### src/rtl/ISO14443A_pkg.sv
`timescale 1ns/1ps
`default_nettype none
// ISO/IEC 14443-2 Type A shared constants and types.
package ISO14443A_pkg;

  localparam int unsigned BIT_PERIOD = 128;
  localparam int unsigned FDT_BASE_0 = 9 * BIT_PERIOD + 20;
  localparam int unsigned FDT_BASE_1 = 9 * BIT_PERIOD + 84;
  localparam int unsigned FDT_CNT_W  = 11;

  typedef enum logic [2:0] {
    IDLE     = 3'd0,
    RX       = 3'd1,
    FDT_WAIT = 3'd2,
    SLOT     = 3'd3,
    TX       = 3'd4
  } FDTState;

endpackage
`default_nettype wire

### src/rtl/pause_edge_detect.sv
`timescale 1ns/1ps
`default_nettype none
// Detects the end of a PCD pause: synchronised pause_n going from 0 to 1.
module pause_edge_detect (
  input  logic clk,
  input  logic rst_n,
  input  logic pause_n_synchronised,
  output logic pause_end
);

  logic pause_n_q;

  always_ff @(posedge clk or negedge rst_n) begin
    if (!rst_n) begin
      pause_n_q <= 1'b1;
    end else begin
      pause_n_q <= pause_n_synchronised;
    end
  end

  assign pause_end = ~pause_n_q & pause_n_synchronised;

endmodule
`default_nettype wire

### src/rtl/fdt_scheduler.sv
`timescale 1ns/1ps
`default_nettype none
// Releases a pending PICC response only on a legal frame delay time slot
// measured from the last PCD pause end.
module fdt_scheduler #(
  parameter int unsigned FDT_BASE_0 = ISO14443A_pkg::FDT_BASE_0,
  parameter int unsigned FDT_BASE_1 = ISO14443A_pkg::FDT_BASE_1,
  parameter int unsigned TX_LATENCY = 3,
  parameter int unsigned PAUSE_COMP = 0,
  parameter int unsigned MAX_SLOTS  = 64
) (
  input  logic clk,
  input  logic rst_n,
  input  logic pause_n_synchronised,
  input  logic rx_soc,
  input  logic rx_eoc,
  input  logic rx_error,
  input  logic rx_data_valid,
  input  logic rx_data,
  input  logic tx_req,
  input  logic tx_done,
  output logic tx_start,
  output logic tx_active,
  output logic window_missed
);

  import ISO14443A_pkg::*;

  localparam int unsigned CW = FDT_CNT_W;
  localparam int unsigned PW = $clog2(BIT_PERIOD);
  localparam int unsigned SW = $clog2(MAX_SLOTS + 1);
  localparam logic [CW-1:0] CNT_MAX    = '1;
  localparam logic [CW-1:0] TARGET_0   = CW'(FDT_BASE_0 - TX_LATENCY);
  localparam logic [CW-1:0] TARGET_1   = CW'(FDT_BASE_1 - TX_LATENCY);
  localparam logic [CW-1:0] PRELOAD    = CW'(PAUSE_COMP + 1);
  localparam logic [CW-1:0] SLOT_LEAD  = CW'(2);
  localparam logic [SW-1:0] SLOTS_LAST = SW'(MAX_SLOTS);

  FDTState       state_q, state_d;
  logic [CW-1:0] counter_q, counter_d;
  logic [CW-1:0] target_q, target_d;
  logic [PW-1:0] phase_q, phase_d;
  logic [SW-1:0] slots_q, slots_d;
  logic          last_bit_q, last_bit_d;
  logic          bad_q, bad_d;
  logic          tx_start_q, tx_start_d;
  logic          tx_active_q, tx_active_d;
  logic          window_missed_q, window_missed_d;
  logic          pause_end;
  logic          slot_decide;

  pause_edge_detect u_pause_edge (
    .clk                  (clk),
    .rst_n                (rst_n),
    .pause_n_synchronised (pause_n_synchronised),
    .pause_end            (pause_end)
  );

  // Phase 0 is the tick before tx_start would be seen, since outputs are registered.
  assign slot_decide = (phase_q == '0);

  always_ff @(posedge clk or negedge rst_n) begin
    if (!rst_n) begin
      state_q         <= IDLE;
      counter_q       <= '0;
      target_q        <= TARGET_0;
      phase_q         <= '0;
      slots_q         <= '0;
      last_bit_q      <= 1'b0;
      bad_q           <= 1'b0;
      tx_start_q      <= 1'b0;
      tx_active_q     <= 1'b0;
      window_missed_q <= 1'b0;
    end else begin
      state_q         <= state_d;
      counter_q       <= counter_d;
      target_q        <= target_d;
      phase_q         <= phase_d;
      slots_q         <= slots_d;
      last_bit_q      <= last_bit_d;
      bad_q           <= bad_d;
      tx_start_q      <= tx_start_d;
      tx_active_q     <= tx_active_d;
      window_missed_q <= window_missed_d;
    end
  end

  always_comb begin
    state_d    = state_q;
    counter_d  = (counter_q == CNT_MAX) ? counter_q : counter_q + 1'b1;
    target_d   = target_q;
    phase_d    = phase_q;
    slots_d    = slots_q;
    last_bit_d = last_bit_q;
    bad_d      = bad_q;

    if (state_q != TX) begin
      if (pause_end) counter_d = PRELOAD;
      if (rx_data_valid) last_bit_d = rx_data;
      else if (rx_soc)   last_bit_d = 1'b0;
      if (rx_eoc) target_d = last_bit_q ? TARGET_1 : TARGET_0;
    end

    case (state_q)
      IDLE: begin
        if (rx_soc) begin
          state_d = RX;
          bad_d   = 1'b0;
        end
      end
      RX: begin
        if (rx_error) bad_d = 1'b1;
        if (rx_eoc) begin
          state_d = bad_q ? IDLE : FDT_WAIT;
          bad_d   = 1'b0;
        end
      end
      FDT_WAIT: begin
        if (rx_soc) begin
          state_d = RX;
        end else if (counter_q == target_q - SLOT_LEAD) begin
          state_d = SLOT;
          phase_d = '0;
          slots_d = '0;
        end
      end
      SLOT: begin
        phase_d = phase_q + 1'b1;
        if (phase_q == '1) slots_d = slots_q + 1'b1;
        if (rx_soc) begin
          state_d = RX;
        end else if (slot_decide) begin
          if (slots_q == SLOTS_LAST) state_d = IDLE;
          else if (tx_req)           state_d = TX;
        end
      end
      TX: begin
        if (tx_done) state_d = IDLE;
      end
      default: state_d = IDLE;
    endcase
  end

  always_comb begin
    tx_start_d      = (state_q != TX) && (state_d == TX);
    tx_active_d     = (state_d == TX);
    window_missed_d = (state_q == SLOT) && slot_decide && !rx_soc && (slots_q == SLOTS_LAST);
  end

  assign tx_start      = tx_start_q;
  assign tx_active     = tx_active_q;
  assign window_missed = window_missed_q;

endmodule
`default_nettype wire
### config.mk
export PLATFORM = ihp-sg13g2
export DESIGN_NAME = fdt_scheduler
export DESIGN_NICKNAME = d
export VERILOG_FILES = /design/src/rtl/ISO14443A_pkg.sv /design/src/rtl/pause_edge_detect.sv /design/src/rtl/fdt_scheduler.sv
export SDC_FILE = /design/constraint.sdc
export NUM_CORES = 1
export LEC_CHECK = 0
export ABC_AREA = 1
export BUFFER_PORTS_ARGS = -buffer_cell sg13g2_buf_2
export CAP_MARGIN = 20
export CORE_AREA = 18 18 95 98
export CTS_CLUSTER_SIZE = 5
export DETAILED_ROUTE_END_ITERATION = 12
export DIE_AREA = 0 0 113 116
export GPL_ROUTABILITY_DRIVEN = 0
export PLACE_DENSITY = 0.71
export REMOVE_ABC_BUFFERS = 1
export SYNTH_ARGS = -nofsm -noshare
export SYNTH_HDL_FRONTEND = slang
export SYNTH_SLANG_ARGS = --single-unit
### constraint.sdc
create_clock -name clk -period 1.4 [get_ports clk]
set_input_delay 0.07 -clock clk [delete_from_list [all_inputs] [get_ports clk]]
set_output_delay 0.07 -clock clk [all_outputs]
set_load 0.02 [all_outputs]
==> reports/summary.txt, run 1 <==
Mean Syn Cell Area: 14.8 µm²
Non-Filler Instances: 249
largest net degree at the start of global routing: 9
fin nets: 255
critical path type: reg -> reg
Cells after Synth: 210
final WL: 4.69 mm
fin crit share: 92.8%
vias: 1390
Vias/cell: 5.58
Worst Path Required: 1490 ps
top post-synthesis cells by count: 39 x nand2_1, 34 x dfrbpq_1, 33 x inv_1
width of the die: 113 µm
area of the multi-input gates: 1250 µm²
max-fanout violation count: 0
CTS Buf Count: 9
flops & latches, synth: 34
# port buffers: 12
initial antenna violation count: 0
clk root buf: buf_4
Slew @ Worst Pin: 256 ps
Die ar.: 13100 µm²
tap cells: 0
Seq/Total Area, Yosys: 53.4%
core box area: 5770 µm²
Worst setup EP type: flop
Post-DRT Antenna Nets: 0
grt ovf: 0
Peak VDD IR: 0.00455 V
PD cells: 723 nW/µm²
clk sink count: 34
# rows: 20
most common cell in the synthesized netlist: nand2_1
crit path DAT: 1390 ps
Area Growth Syn to Fin: 12.2%
Vert. Die Dim: 116 µm
diodes inserted: 0
max-cap violations: 0
dpl cells: 231
first-pass GRT wire length: 7.95 mm
cell taking the most area after synthesis: dfrbpq_1
CTS tree: built
clock share of power: 19.1%
Pre-Repair DR Iteration Count: 4
synth top area cells: dfrbpq_1 53%, nand2_1 9.1%, inv_1 5.8%
Register Area: 1670 µm²
sw frac: 22.3%
# setup viols final: 0
IO Count: 13
Setup TNS: 0 ps
latest clock arrival within the worst-skew pair: 230 ps
P_int: 1.96 mW
worst-path maximum fanout: 8
Slew Limit Fails: 0
htree depth: 3
Longest Clk Path Bufs: 2
Synth Warn #: 1
synthesized area: 3120 µm²
hold crit path type: in -> reg
Yosys top cell area share: 53.4%
distinct cell type count after synthesis: 21
Relative slew margins: 89.8%
P_sw: 0.563 mW
status: finished clean
share of cells above drive strength 1: 11.6%
sequential power share: 64.3%
Layout Skew: 6.32 ps
FILL cells: 307
RSZ-0062 raised after global routing: false
Leak Pwr: 159 nW
Final HPWL DP: 3.66 mm
highest clock rate: 0.769 GHz
Comb pwr share: 16.6%
WL per Instance: 18.8 µm
initial drt markers: 72
Post-route DRC: 0
number of global-route vias before repair: 1424
overall global routing resource usage: 5.48%
clock period minus worst slack: 1300 ps
Main synth FF type: dfrbpq_1
clock-pin slew on the worst setup and hold paths: 40 ps
Initial Utilization: 54.0%
Worst setup SP type: flop
Final Hold Viols: 0
layout by cell type, fill, tap and decap left out:
| master | synthesis | final |
|---|---|---|
| nor2_2 | 0 | 1 |
| nand3_1 | 19 | 19 |
| nor2_1 | 16 | 15 |
| o21ai_1 | 18 | 18 |
| xnor2_1 | 6 | 6 |
| nor3_1 | 6 | 6 |
| nand2b_1 | 4 | 4 |
| nor3_2 | 3 | 3 |
| dlygate4sd3_1 | 0 | 2 |
| nand2_2 | 1 | 3 |
| nor2b_1 | 3 | 3 |
| nand4_1 | 2 | 2 |
| buf_4 | 1 | 9 |
| nand2_1 | 39 | 37 |
| inv_1 | 33 | 39 |
| dfrbpq_1 | 34 | 34 |
| buf_2 | 1 | 12 |
| a21o_1 | 1 | 1 |
| inv_2 | 1 | 1 |
| nor4_1 | 3 | 3 |
| and2_1 | 1 | 1 |
| a22oi_1 | 1 | 1 |
| a21oi_1 | 17 | 17 |
| buf_1 | 0 | 12 |
registers in the layout (all words and copies together), names as in the netlist:
| signal | cells |
|---|---|
| bad_q | 1 |
| counter_q | 11 |
| last_bit_q | 1 |
| phase_q | 7 |
| slots_q | 7 |
| state_q | 3 |
| target_q | 1 |
| tx_start | 1 |
| u_pause_edge.pause_n_q | 1 |
| window_missed | 1 |
path summary, 6_finish.rpt:
| kind | startpoint | end | slack, ps | cells past startpoint |
|---|---|---|---|---|
| setup / recovery | counter_q[0] | counter_q[7] | 100 | 7 |
| hold reg to reg | bad_q | bad_q | 310 | 2 |
| setup reg to reg | counter_q[0] | counter_q[7] | 100 | 7 |
| min in group asynchronous | rst_n | counter_q[6] | 90 | 1 |
| hold / removal | rx_error | bad_q | 20 | 3 |
| max in group asynchronous | rst_n | counter_q[8] | 1010 | 2 |
through the flow:
stage	power (mW)	worst slack (ps)	utilization [%]	hold slack (ps)	cell area (µm²)
3_5_place_dp	2.05	94.1	56.9	193	3280
2_1_floorplan	1.93	154	-	121	3090
3_3_place_gp	2.04	128	56.9	191	3280
6_report	2.53	100	60.6	23.5	3500
5_1_grt	2.66	7.27	60.6	9.65	3500
4_1_cts	2.53	80.0	60.3	15.7	3480
worst max-delay path, stage by stage, from the launching register on:
cell	delay, ps
dfrbpq_1	210
nand2_2	80
nor3_2	170
nand4_1	180
nor3_2	130
nand3_1	120
buf_1	160
a21oi_1	110
repair_timing:
action / CTS / global route
resized for setup: 0 / 3
hold buffers: 2 / 0
endpoints found under the hold margin: 2 / 0
setup endpoints to repair: 0 / 11
setup buffers: 0 / 1
final cells by class:
class | instances | share of cell area (%)
Timing Repair Buffer | 26 | 6.54
Sequential cell | 34 | 47.6
Clock inverter | 6 | 0.934
Multi-Input combinational cell | 140 | 35.8
Inverter | 34 | 5.35
Clock buffer | 9 | 3.74
metal layers:
layer | share of wire, % | up-vias | wire (µm) | global-route usage (%)
Metal5 | 0 | - | 0 | 0
Metal4 | 0.85 | 0 | 40 | 0
Metal3 | 45 | 16 | 2090 | 8.96
Metal2 | 55 | 588 | 2560 | 13.4
Metal1 | - | 786 | - | -
power groups by stage:
stage	sequential (mW)	clock (mW)	combinational, mW
final	1.62	0.483	0.420
after floorplan	1.62	0	0.303
after global routing	1.64	0.543	0.477
after CTS	1.63	0.491	0.414
after detailed placement	1.64	0	0.407
after global placement	1.64	0	0.407
cells by family after synthesis:
logic type	after synthesis	synth area share, %
AO/OA/AOI/OAI	37	10.9
flip-flops	34	53.4
buffers and inverters	36	6.75
XOR/XNOR	6	2.79
AND/OR/NAND/NOR	97	26.1
Power figures use the tool's default switching activity.
==> inputs of run 2 (changes only) <==
--- a/config.mk
+++ b/config.mk
@@ -13,7 +13,7 @@
 export DETAILED_ROUTE_END_ITERATION = 12
 export DIE_AREA = 0 0 113 116
 export GPL_ROUTABILITY_DRIVEN = 0
-export PLACE_DENSITY = 0.71
+export PLACE_DENSITY = 0.74
 export REMOVE_ABC_BUFFERS = 1
 export SYNTH_ARGS = -nofsm -noshare
 export SYNTH_HDL_FRONTEND = slang
==> constraint.sdc (replaced) <==
create_clock -name clk -period 1.2 [get_ports clk]
set_input_delay 0.06 -clock clk [delete_from_list [all_inputs] [get_ports clk]]
set_output_delay 0.06 -clock clk [all_outputs]
set_load 0.02 [all_outputs]
==> run 2 against run 1 <==
Net effect: setup slack got worse by 56 ps; global-route usage is 0.11 points lower; critical path depth did not move; largest cell class unchanged; sequential power grew 17%; sequential share of layout area shrank 2.6 points; count of clock-buffer cells in the layout unchanged; wire length rose by 0.98%.
==> reports/summary.txt, run 2 (synthesis results as in run 1) <==
Slew @ Worst Pin: 218 ps (-38.3 ps)
Longest Clk Path Bufs: 2 (unchanged)
Worst setup EP type: flop
Vias/cell: 5.57 (-0.17%)
area of the multi-input gates: 1300 µm² (+3.9%)
critical path type: reg -> reg
FILL cells: 287 (-6.5%)
htree depth: 3 (unchanged)
clock share of power: 19.0% (about the same)
Power Total: 3.01 mW (+19%)
most frequent cells in the layout: 39 x inv_1, 36 x nand2_1, 33 x dfrbpq_1
Worst setup SP type: flop
grt ovf: 0 (unchanged)
first-pass GRT wire length: 7.83 mm (-1.4%)
worst-path maximum fanout: 4 (-4)
Pre-Repair DR Iteration Count: 4 (unchanged)
hold_ws: 15.1 ps (-8.38 ps)
Comb pwr share: 18.2% (+1.6 points)
biggest regs: counter_q (11), phase_q (7), slots_q (7)
P_sw: 0.683 mW (+21%)
Layout Skew: 2.97 ps (-3.35 ps)
sw frac: 22.7% (+0.40 points)
Slew Limit Fails: 0 (unchanged)
# rows: 20 (unchanged)
width of the die: 113 µm (unchanged)
clk root buf: buf_4
number of global-route vias before repair: 1512 (+6.2%)
vias: 1488 (+7.1%)
CTS tree: built
core box area: 5770 µm² (unchanged)
status: finished clean
tap cells: 0 (unchanged)
fin crit share: 96.3% (+3.5 points)
Final HPWL DP: 3.47 mm (-5.2%)
overall global routing resource usage: 5.37% (-0.11 points)
Initial Utilization: 54.0% (unchanged)
sequential power share: 62.8% (-1.5 points)
Area Growth Syn to Fin: 18.8%
Final Hold Viols: 0 (unchanged)
clock period minus worst slack: 1160 ps (-144 ps)
P_int: 2.33 mW (+18%)
final WL: 4.74 mm (+0.98%)
Die ar.: 13100 µm² (unchanged)
latest clock arrival within the worst-skew pair: 220 ps (about the same)
commonest non-fill, non-tap cell in the layout: inv_1
WL per Instance: 17.7 µm (-5.8%)
clk sink count: 34 (unchanged)
R2R Setup Slk: 40 ps (-60 ps)
crit path DAT: 1250 ps (-140 ps)
max reg flops: 11 (unchanged)
Leak Pwr: 149 nW (-6.1%)
Post-route DRC: 0 (unchanged)
Register Area: 1670 µm² (+0.11%)
IO Count: 13 (unchanged)
clock-pin slew on the worst setup and hold paths: 40 ps (about the same)
max-cap violations: 0 (unchanged)
# port buffers: 12 (unchanged)
# setup viols final: 0 (unchanged)
CTS Buf Count: 9 (unchanged)
fin nets: 273 (+7.1%)
Vert. Die Dim: 116 µm (unchanged)
hold crit path type: in -> reg
highest clock rate: 0.865 GHz (+12%)
largest net degree at the start of global routing: 9 (unchanged)
Setup TNS: 0 ps (unchanged)
RSZ-0062 raised after global routing: true
Relative slew margins: 91.3% (+1.5 points)
initial antenna violation count: 0 (unchanged)
Worst Path Required: 1300 ps (-190 ps)
share of cells above drive strength 1: 18.4% (+6.7 points)
initial drt markers: 75 (+4.2%)
Peak VDD IR: 0.00729 V (+60%)
Biggest register: counter_q
diodes inserted: 0 (unchanged)
max-fanout violation count: 0 (unchanged)
Post-DRT Antenna Nets: 0 (unchanged)
PD cells: 813 nW/µm² (+12%)
==> run 2: changes by cell type in the layout (fill, tap and decap cells not counted), moves of 6 or more <==
cell / previous run / this run
a21oi_1: 17 / 11
a21oi_2: 0 / 6
buf_2: 12 / 21
buf_1: 12 / 20
==> run 2: layout make-up <==
| type | instances | share of cell area [%] |
|---|---|---|
| flip-flops and latches | 34 | 45.0 |
| multi-input cells | 140 | 35.1 |
| repair buffers | 44 | 10.4 |
| inverters | 34 | 5.05 |
| clock buffers | 9 | 3.53 |
| clock inverters | 6 | 0.882 |
==> run 2: routing by layer <==
layer   up-vias  wire, µm  GRT usage, %
Metal3       25      2160          8.96
Metal5        -        10             0
Metal1      816         -             -
Metal4        4       115             0
Metal2      643      2450          12.9
==> run 2: power groups by stage <==
stage | clock network, mW | logic [mW] | registers [mW]
floorplan | 0 | 0.353 | 1.89
global placement | 0 | 0.498 | 1.90
detailed placement | 0 | 0.503 | 1.91
CTS | 0.588 | 0.515 | 1.89
global route | 0.644 | 0.622 | 1.91
finish | 0.571 | 0.549 | 1.89
==> run 2: repair_timing <==
item                                    in CTS  in global routing
endpoints found under the hold margin        3                  0
endpoints found under the setup margin       4                 22
gates resized for setup                      1                 17
setup buffers                                0                  3
cloned                                       0                  0
hold buffers                                 3                  0
pin swaps                                    0                  6
==> run 2: final timing paths <==
kind / start / to / depth (start not counted)
worst max-delay path: counter_q[0] / counter_q[6] / 7
worst min-delay path: rx_data / last_bit_q / 3
worst max register to register: counter_q[0] / counter_q[6] / 7
worst min register to register: counter_q[0] / counter_q[0] / 1
max in group asynchronous: rst_n / counter_q[4] / 3
min in group asynchronous: rst_n / slots_q[4] / 1
==> run 2: metrics by stage <==
step           std cells  util, %  setup slack, ps  instance area, µm²
6_report             267     64.2             43.9                3700
3_3_place_gp         246     58.9             35.7                3400
5_1_grt              267     64.2            -42.5                3700
4_1_cts              264     62.6             38.3                3610
3_5_place_dp         246     58.9            -9.61                3400
2_1_floorplan        208        -            -46.4                3090
==> run 2: worst max-delay path, cell delays in order, from the launching register on <==
cell and delay, ps:
dfrbpq_2 200, nand2_2 70, nor3_2 140, nand4_1 180, nor3_2 130, nand3_1 120
buf_2 130, a21oi_2 70
==> inputs of run 3 (changes only) <==
--- a/config.mk
+++ b/config.mk
@@ -5,13 +5,12 @@
 export SDC_FILE = /design/constraint.sdc
 export NUM_CORES = 1
 export LEC_CHECK = 0
-export ABC_AREA = 1
 export BUFFER_PORTS_ARGS = -buffer_cell sg13g2_buf_2
 export CAP_MARGIN = 20
-export CORE_AREA = 18 18 95 98
+export CORE_AREA = 18 18 97 100
 export CTS_CLUSTER_SIZE = 5
 export DETAILED_ROUTE_END_ITERATION = 12
-export DIE_AREA = 0 0 113 116
+export DIE_AREA = 0 0 115 118
 export GPL_ROUTABILITY_DRIVEN = 0
 export PLACE_DENSITY = 0.74
 export REMOVE_ABC_BUFFERS = 1
==> constraint.sdc (replaced) <==
create_clock -name clk -period 1.2 [get_ports clk]
set_input_delay 0.06 -clock clk [delete_from_list [all_inputs] [get_ports clk]]
set_output_delay 0.06 -clock clk [all_outputs]
set_load 0.005 [all_outputs]
==> run 3 against run 2 <==
Net effect: setup slack improved by 55 ps; largest cell class unchanged; clock power down 2%; total power grew 13%; highest routed layer is now Metal4; worst hold slack better by 29 ps; clock skew is 1.3 ps higher; synthesized cell count down 5.2%; count of clock-buffer cells in the layout stayed put; maximum frequency increased by 5.0%; final cell count down 7.1%; core utilization down 4.9 points; die area is 3.5% higher; largest power group unchanged; via count is 0.27% lower.
==> reports/summary.txt, run 3 <==
Comb pwr share: 21.5% (+3.3 points)
final WL: 5.15 mm (+8.8%)
max-cap violations: 0 (unchanged)
clock-pin slew on the worst setup and hold paths: 40 ps (about the same)
CTS tree: built
hold crit path type: in -> reg
Initial Utilization: 52.3% (-1.7 points)
# rows: 21 (+5.0%)
PD cells: 916 nW/µm² (+13%)
Leak Pwr: 174 nW (+17%)
Cells after Synth: 199 (-5.2%)
cell taking the most area after synthesis: dfrbpq_1
Main synth FF type: dfrbpq_1
overall global routing resource usage: 5.89% (+0.52 points)
Area Growth Syn to Fin: 13.3%
Non-Filler Instances: 248 (-7.1%)
tap cells: 0 (unchanged)
dpl cells: 231 (-6.1%)
initial drt markers: 90 (+20%)
initial antenna violation count: 0 (unchanged)
flops & latches, synth: 34 (unchanged)
IO Count: 13 (unchanged)
Peak VDD IR: 0.00796 V (+9.2%)
P_sw: 0.845 mW (+24%)
Final Hold Viols: 0 (unchanged)
latest clock arrival within the worst-skew pair: 230 ps (about the same)
Relative slew margins: 90.6% (-0.68 points)
Yosys top cell area share: 50.9% (-2.5 points)
Slew @ Worst Pin: 235 ps (+17.1 ps)
clk sink count: 34 (unchanged)
RSZ-0062 raised after global routing: false
Post-DRT Antenna Nets: 0 (unchanged)
Synth Warn #: 1 (unchanged)
Layout Skew: 4.22 ps (+1.25 ps)
Setup crit start: state_q[1]
# setup viols final: 0 (unchanged)
number of global-route vias before repair: 1495 (-1.1%)
max-fanout violation count: 0 (unchanged)
distinct cell type count after synthesis: 29 (+38%)
most common cell in the synthesized netlist: dfrbpq_1
Biggest register: counter_q
critical path type: reg -> reg
Setup TNS: 0 ps (unchanged)
highest clock rate: 0.908 GHz (+5.0%)
P_int: 2.54 mW (+9.3%)
clk root buf: buf_4
core box area: 6250 µm² (+8.3%)
synth top area cells: dfrbpq_1 51%, a21oi_1 5.3%, o21ai_1 4.4%
hold_sp: rx_eoc
diodes inserted: 0 (unchanged)
Longest Clk Path Bufs: 2 (unchanged)
Worst setup EP type: flop
Seq/Total Area, Yosys: 50.9% (-2.5 points)
largest net degree at the start of global routing: 9 (unchanged)
biggest regs: counter_q (11), phase_q (7), slots_q (7)
FILL cells: 355 (+24%)
vias: 1484 (-0.27%)
fin nets: 254 (-7.0%)
Vias/cell: 5.98 (+7.4%)
first-pass GRT wire length: 8.76 mm (+12%)
most frequent cells in the layout: 33 x dfrbpq_1, 21 x buf_1, 19 x a21oi_1
fin crit share: 91.7% (-4.6 points)
WL per Instance: 20.8 µm (+17%)
top post-synthesis cells by count: 34 x dfrbpq_1, 19 x a21oi_1, 18 x nand2_1
Vert. Die Dim: 118 µm (+1.7%)
clock share of power: 16.4% (-2.6 points)
worst-path maximum fanout: 8 (+4)
sequential power share: 62.0% (-0.8 points)
CTS Buf Count: 9 (unchanged)
Worst R2R Start: state_q[1]
Die ar.: 13600 µm² (+3.5%)
# port buffers: 12 (unchanged)
share of cells above drive strength 1: 12.5% (-5.9 points)
Mean Syn Cell Area: 16.4 µm² (+11%)
width of the die: 115 µm (+1.8%)
Worst setup SP type: flop
commonest non-fill, non-tap cell in the layout: dfrbpq_1
Power Total: 3.39 mW (+13%)
hold_ws: 44.2 ps (+29.1 ps)
Post-route DRC: 0 (unchanged)
max reg flops: 11 (unchanged)
htree depth: 3 (unchanged)
clock period minus worst slack: 1100 ps (-55.2 ps)
status: finished clean
Worst Path Required: 1300 ps (about the same)
sw frac: 24.9% (+2.3 points)
Slew Limit Fails: 0 (unchanged)
Final HPWL DP: 3.80 mm (+9.5%)
crit path DAT: 1200 ps (-50 ps)
Pre-Repair DR Iteration Count: 4 (unchanged)
synthesized area: 3270 µm² (+4.9%)
grt ovf: 0 (unchanged)
run 3: changes by cell type after synthesis, sizes merged, moves of 3 or more:
cell    previous run  this run
inv               34        12
nand2             40        18
and3               0         7
nand3             19         8
a21o               1         5
buf                2         7
or3                0         3
and2               1         5
and4               0         4
nor2              16        13
nand3b             0         4
or2                0         3
nor2b              3         8
run 3: final cells by class:
class	count	area, µm²	share of cell area [%]
Timing Repair Buffer	41	357	9.65
Clock buffer	9	131	3.53
Multi-Input combinational cell	146	1450	39.1
Clock inverter	6	32.7	0.882
Sequential cell	34	1670	45.0
Inverter	12	65.3	1.76
run 3: power by group through the flow:
stage | Clock [mW] | Sequential, mW | Combinational, mW
after floorplan | 0 | 2.09 | 0.483
after global placement | 0 | 2.10 | 0.675
after detailed placement | 0 | 2.11 | 0.689
after CTS | 0.574 | 2.10 | 0.700
after global routing | 0.631 | 2.14 | 0.827
final | 0.557 | 2.10 | 0.730
run 3: per-stage QoR:
stage                     setup slack, ps  area (µm²)  util [%]
after floorplan                     -34.2        3170         -
after global placement               35.0        3490      55.8
after detailed placement             29.2        3490      55.8
after CTS                            5.52        3670      58.7
after global routing                 5.47        3700      59.3
final                                99.2        3700      59.3
run 3: path summary, 6_finish.rpt:
| check | slack (ps) | cells past startpoint | end |
|---|---|---|---|
| max in group asynchronous | 850 | 2 | phase_q[1] |
| min | 40 | 3 | bad_q |
| min in group asynchronous | 50 | 1 | slots_q[0] |
| max | 100 | 6 | slots_q[4] |
| min reg2reg | 310 | 2 | counter_q[8] |
| max reg2reg | 100 | 6 | slots_q[4] |
run 3: cell families (layout without fill, tap and decap cells):
| kind of cell | count (synthesis) | in the layout | synth area share [%] |
|---|---|---|---|
| xor gates and xnor gates | 7 | 7 | 3.11 |
| and+or+nand+nor | 94 | 94 | 27.1 |
| AOI/OAI and AO/OA | 44 | 44 | 13.2 |
| buffers and inverters | 19 | 68 | 5.05 |
| muxes | 1 | 1 | 0.555 |
| DFF | 34 | 34 | 50.9 |
run 3: worst max-delay path, stage by stage (launching register included):
cell and delay, ps:
dfrbpq_2 210, nand3b_1 90, buf_4 100, or4_1 220
buf_2 120, or3_1 150, a21oi_1 80
run 3: what timing repair did:
| item | CTS | global route |
|---|---|---|
| setup endpoints to repair | 0 | 18 |
| setup buffers | 0 | 1 |
| hold endpoints to repair | 1 | 0 |
| resized for setup | 0 | 7 |
| hold buffers | 1 | 0 |
run 3: layer usage:
layer | routed length, µm | up-vias | GRT usage (%) | part of all wire [%]
Metal1 | - | 825 | - | -
Metal2 | 3120 | 645 | 16.2 | 61
Metal3 | 1940 | 14 | 8.16 | 38
Metal4 | 86 | 0 | 0 | 1.7
Metal5 | 0 | - | 0 | 0
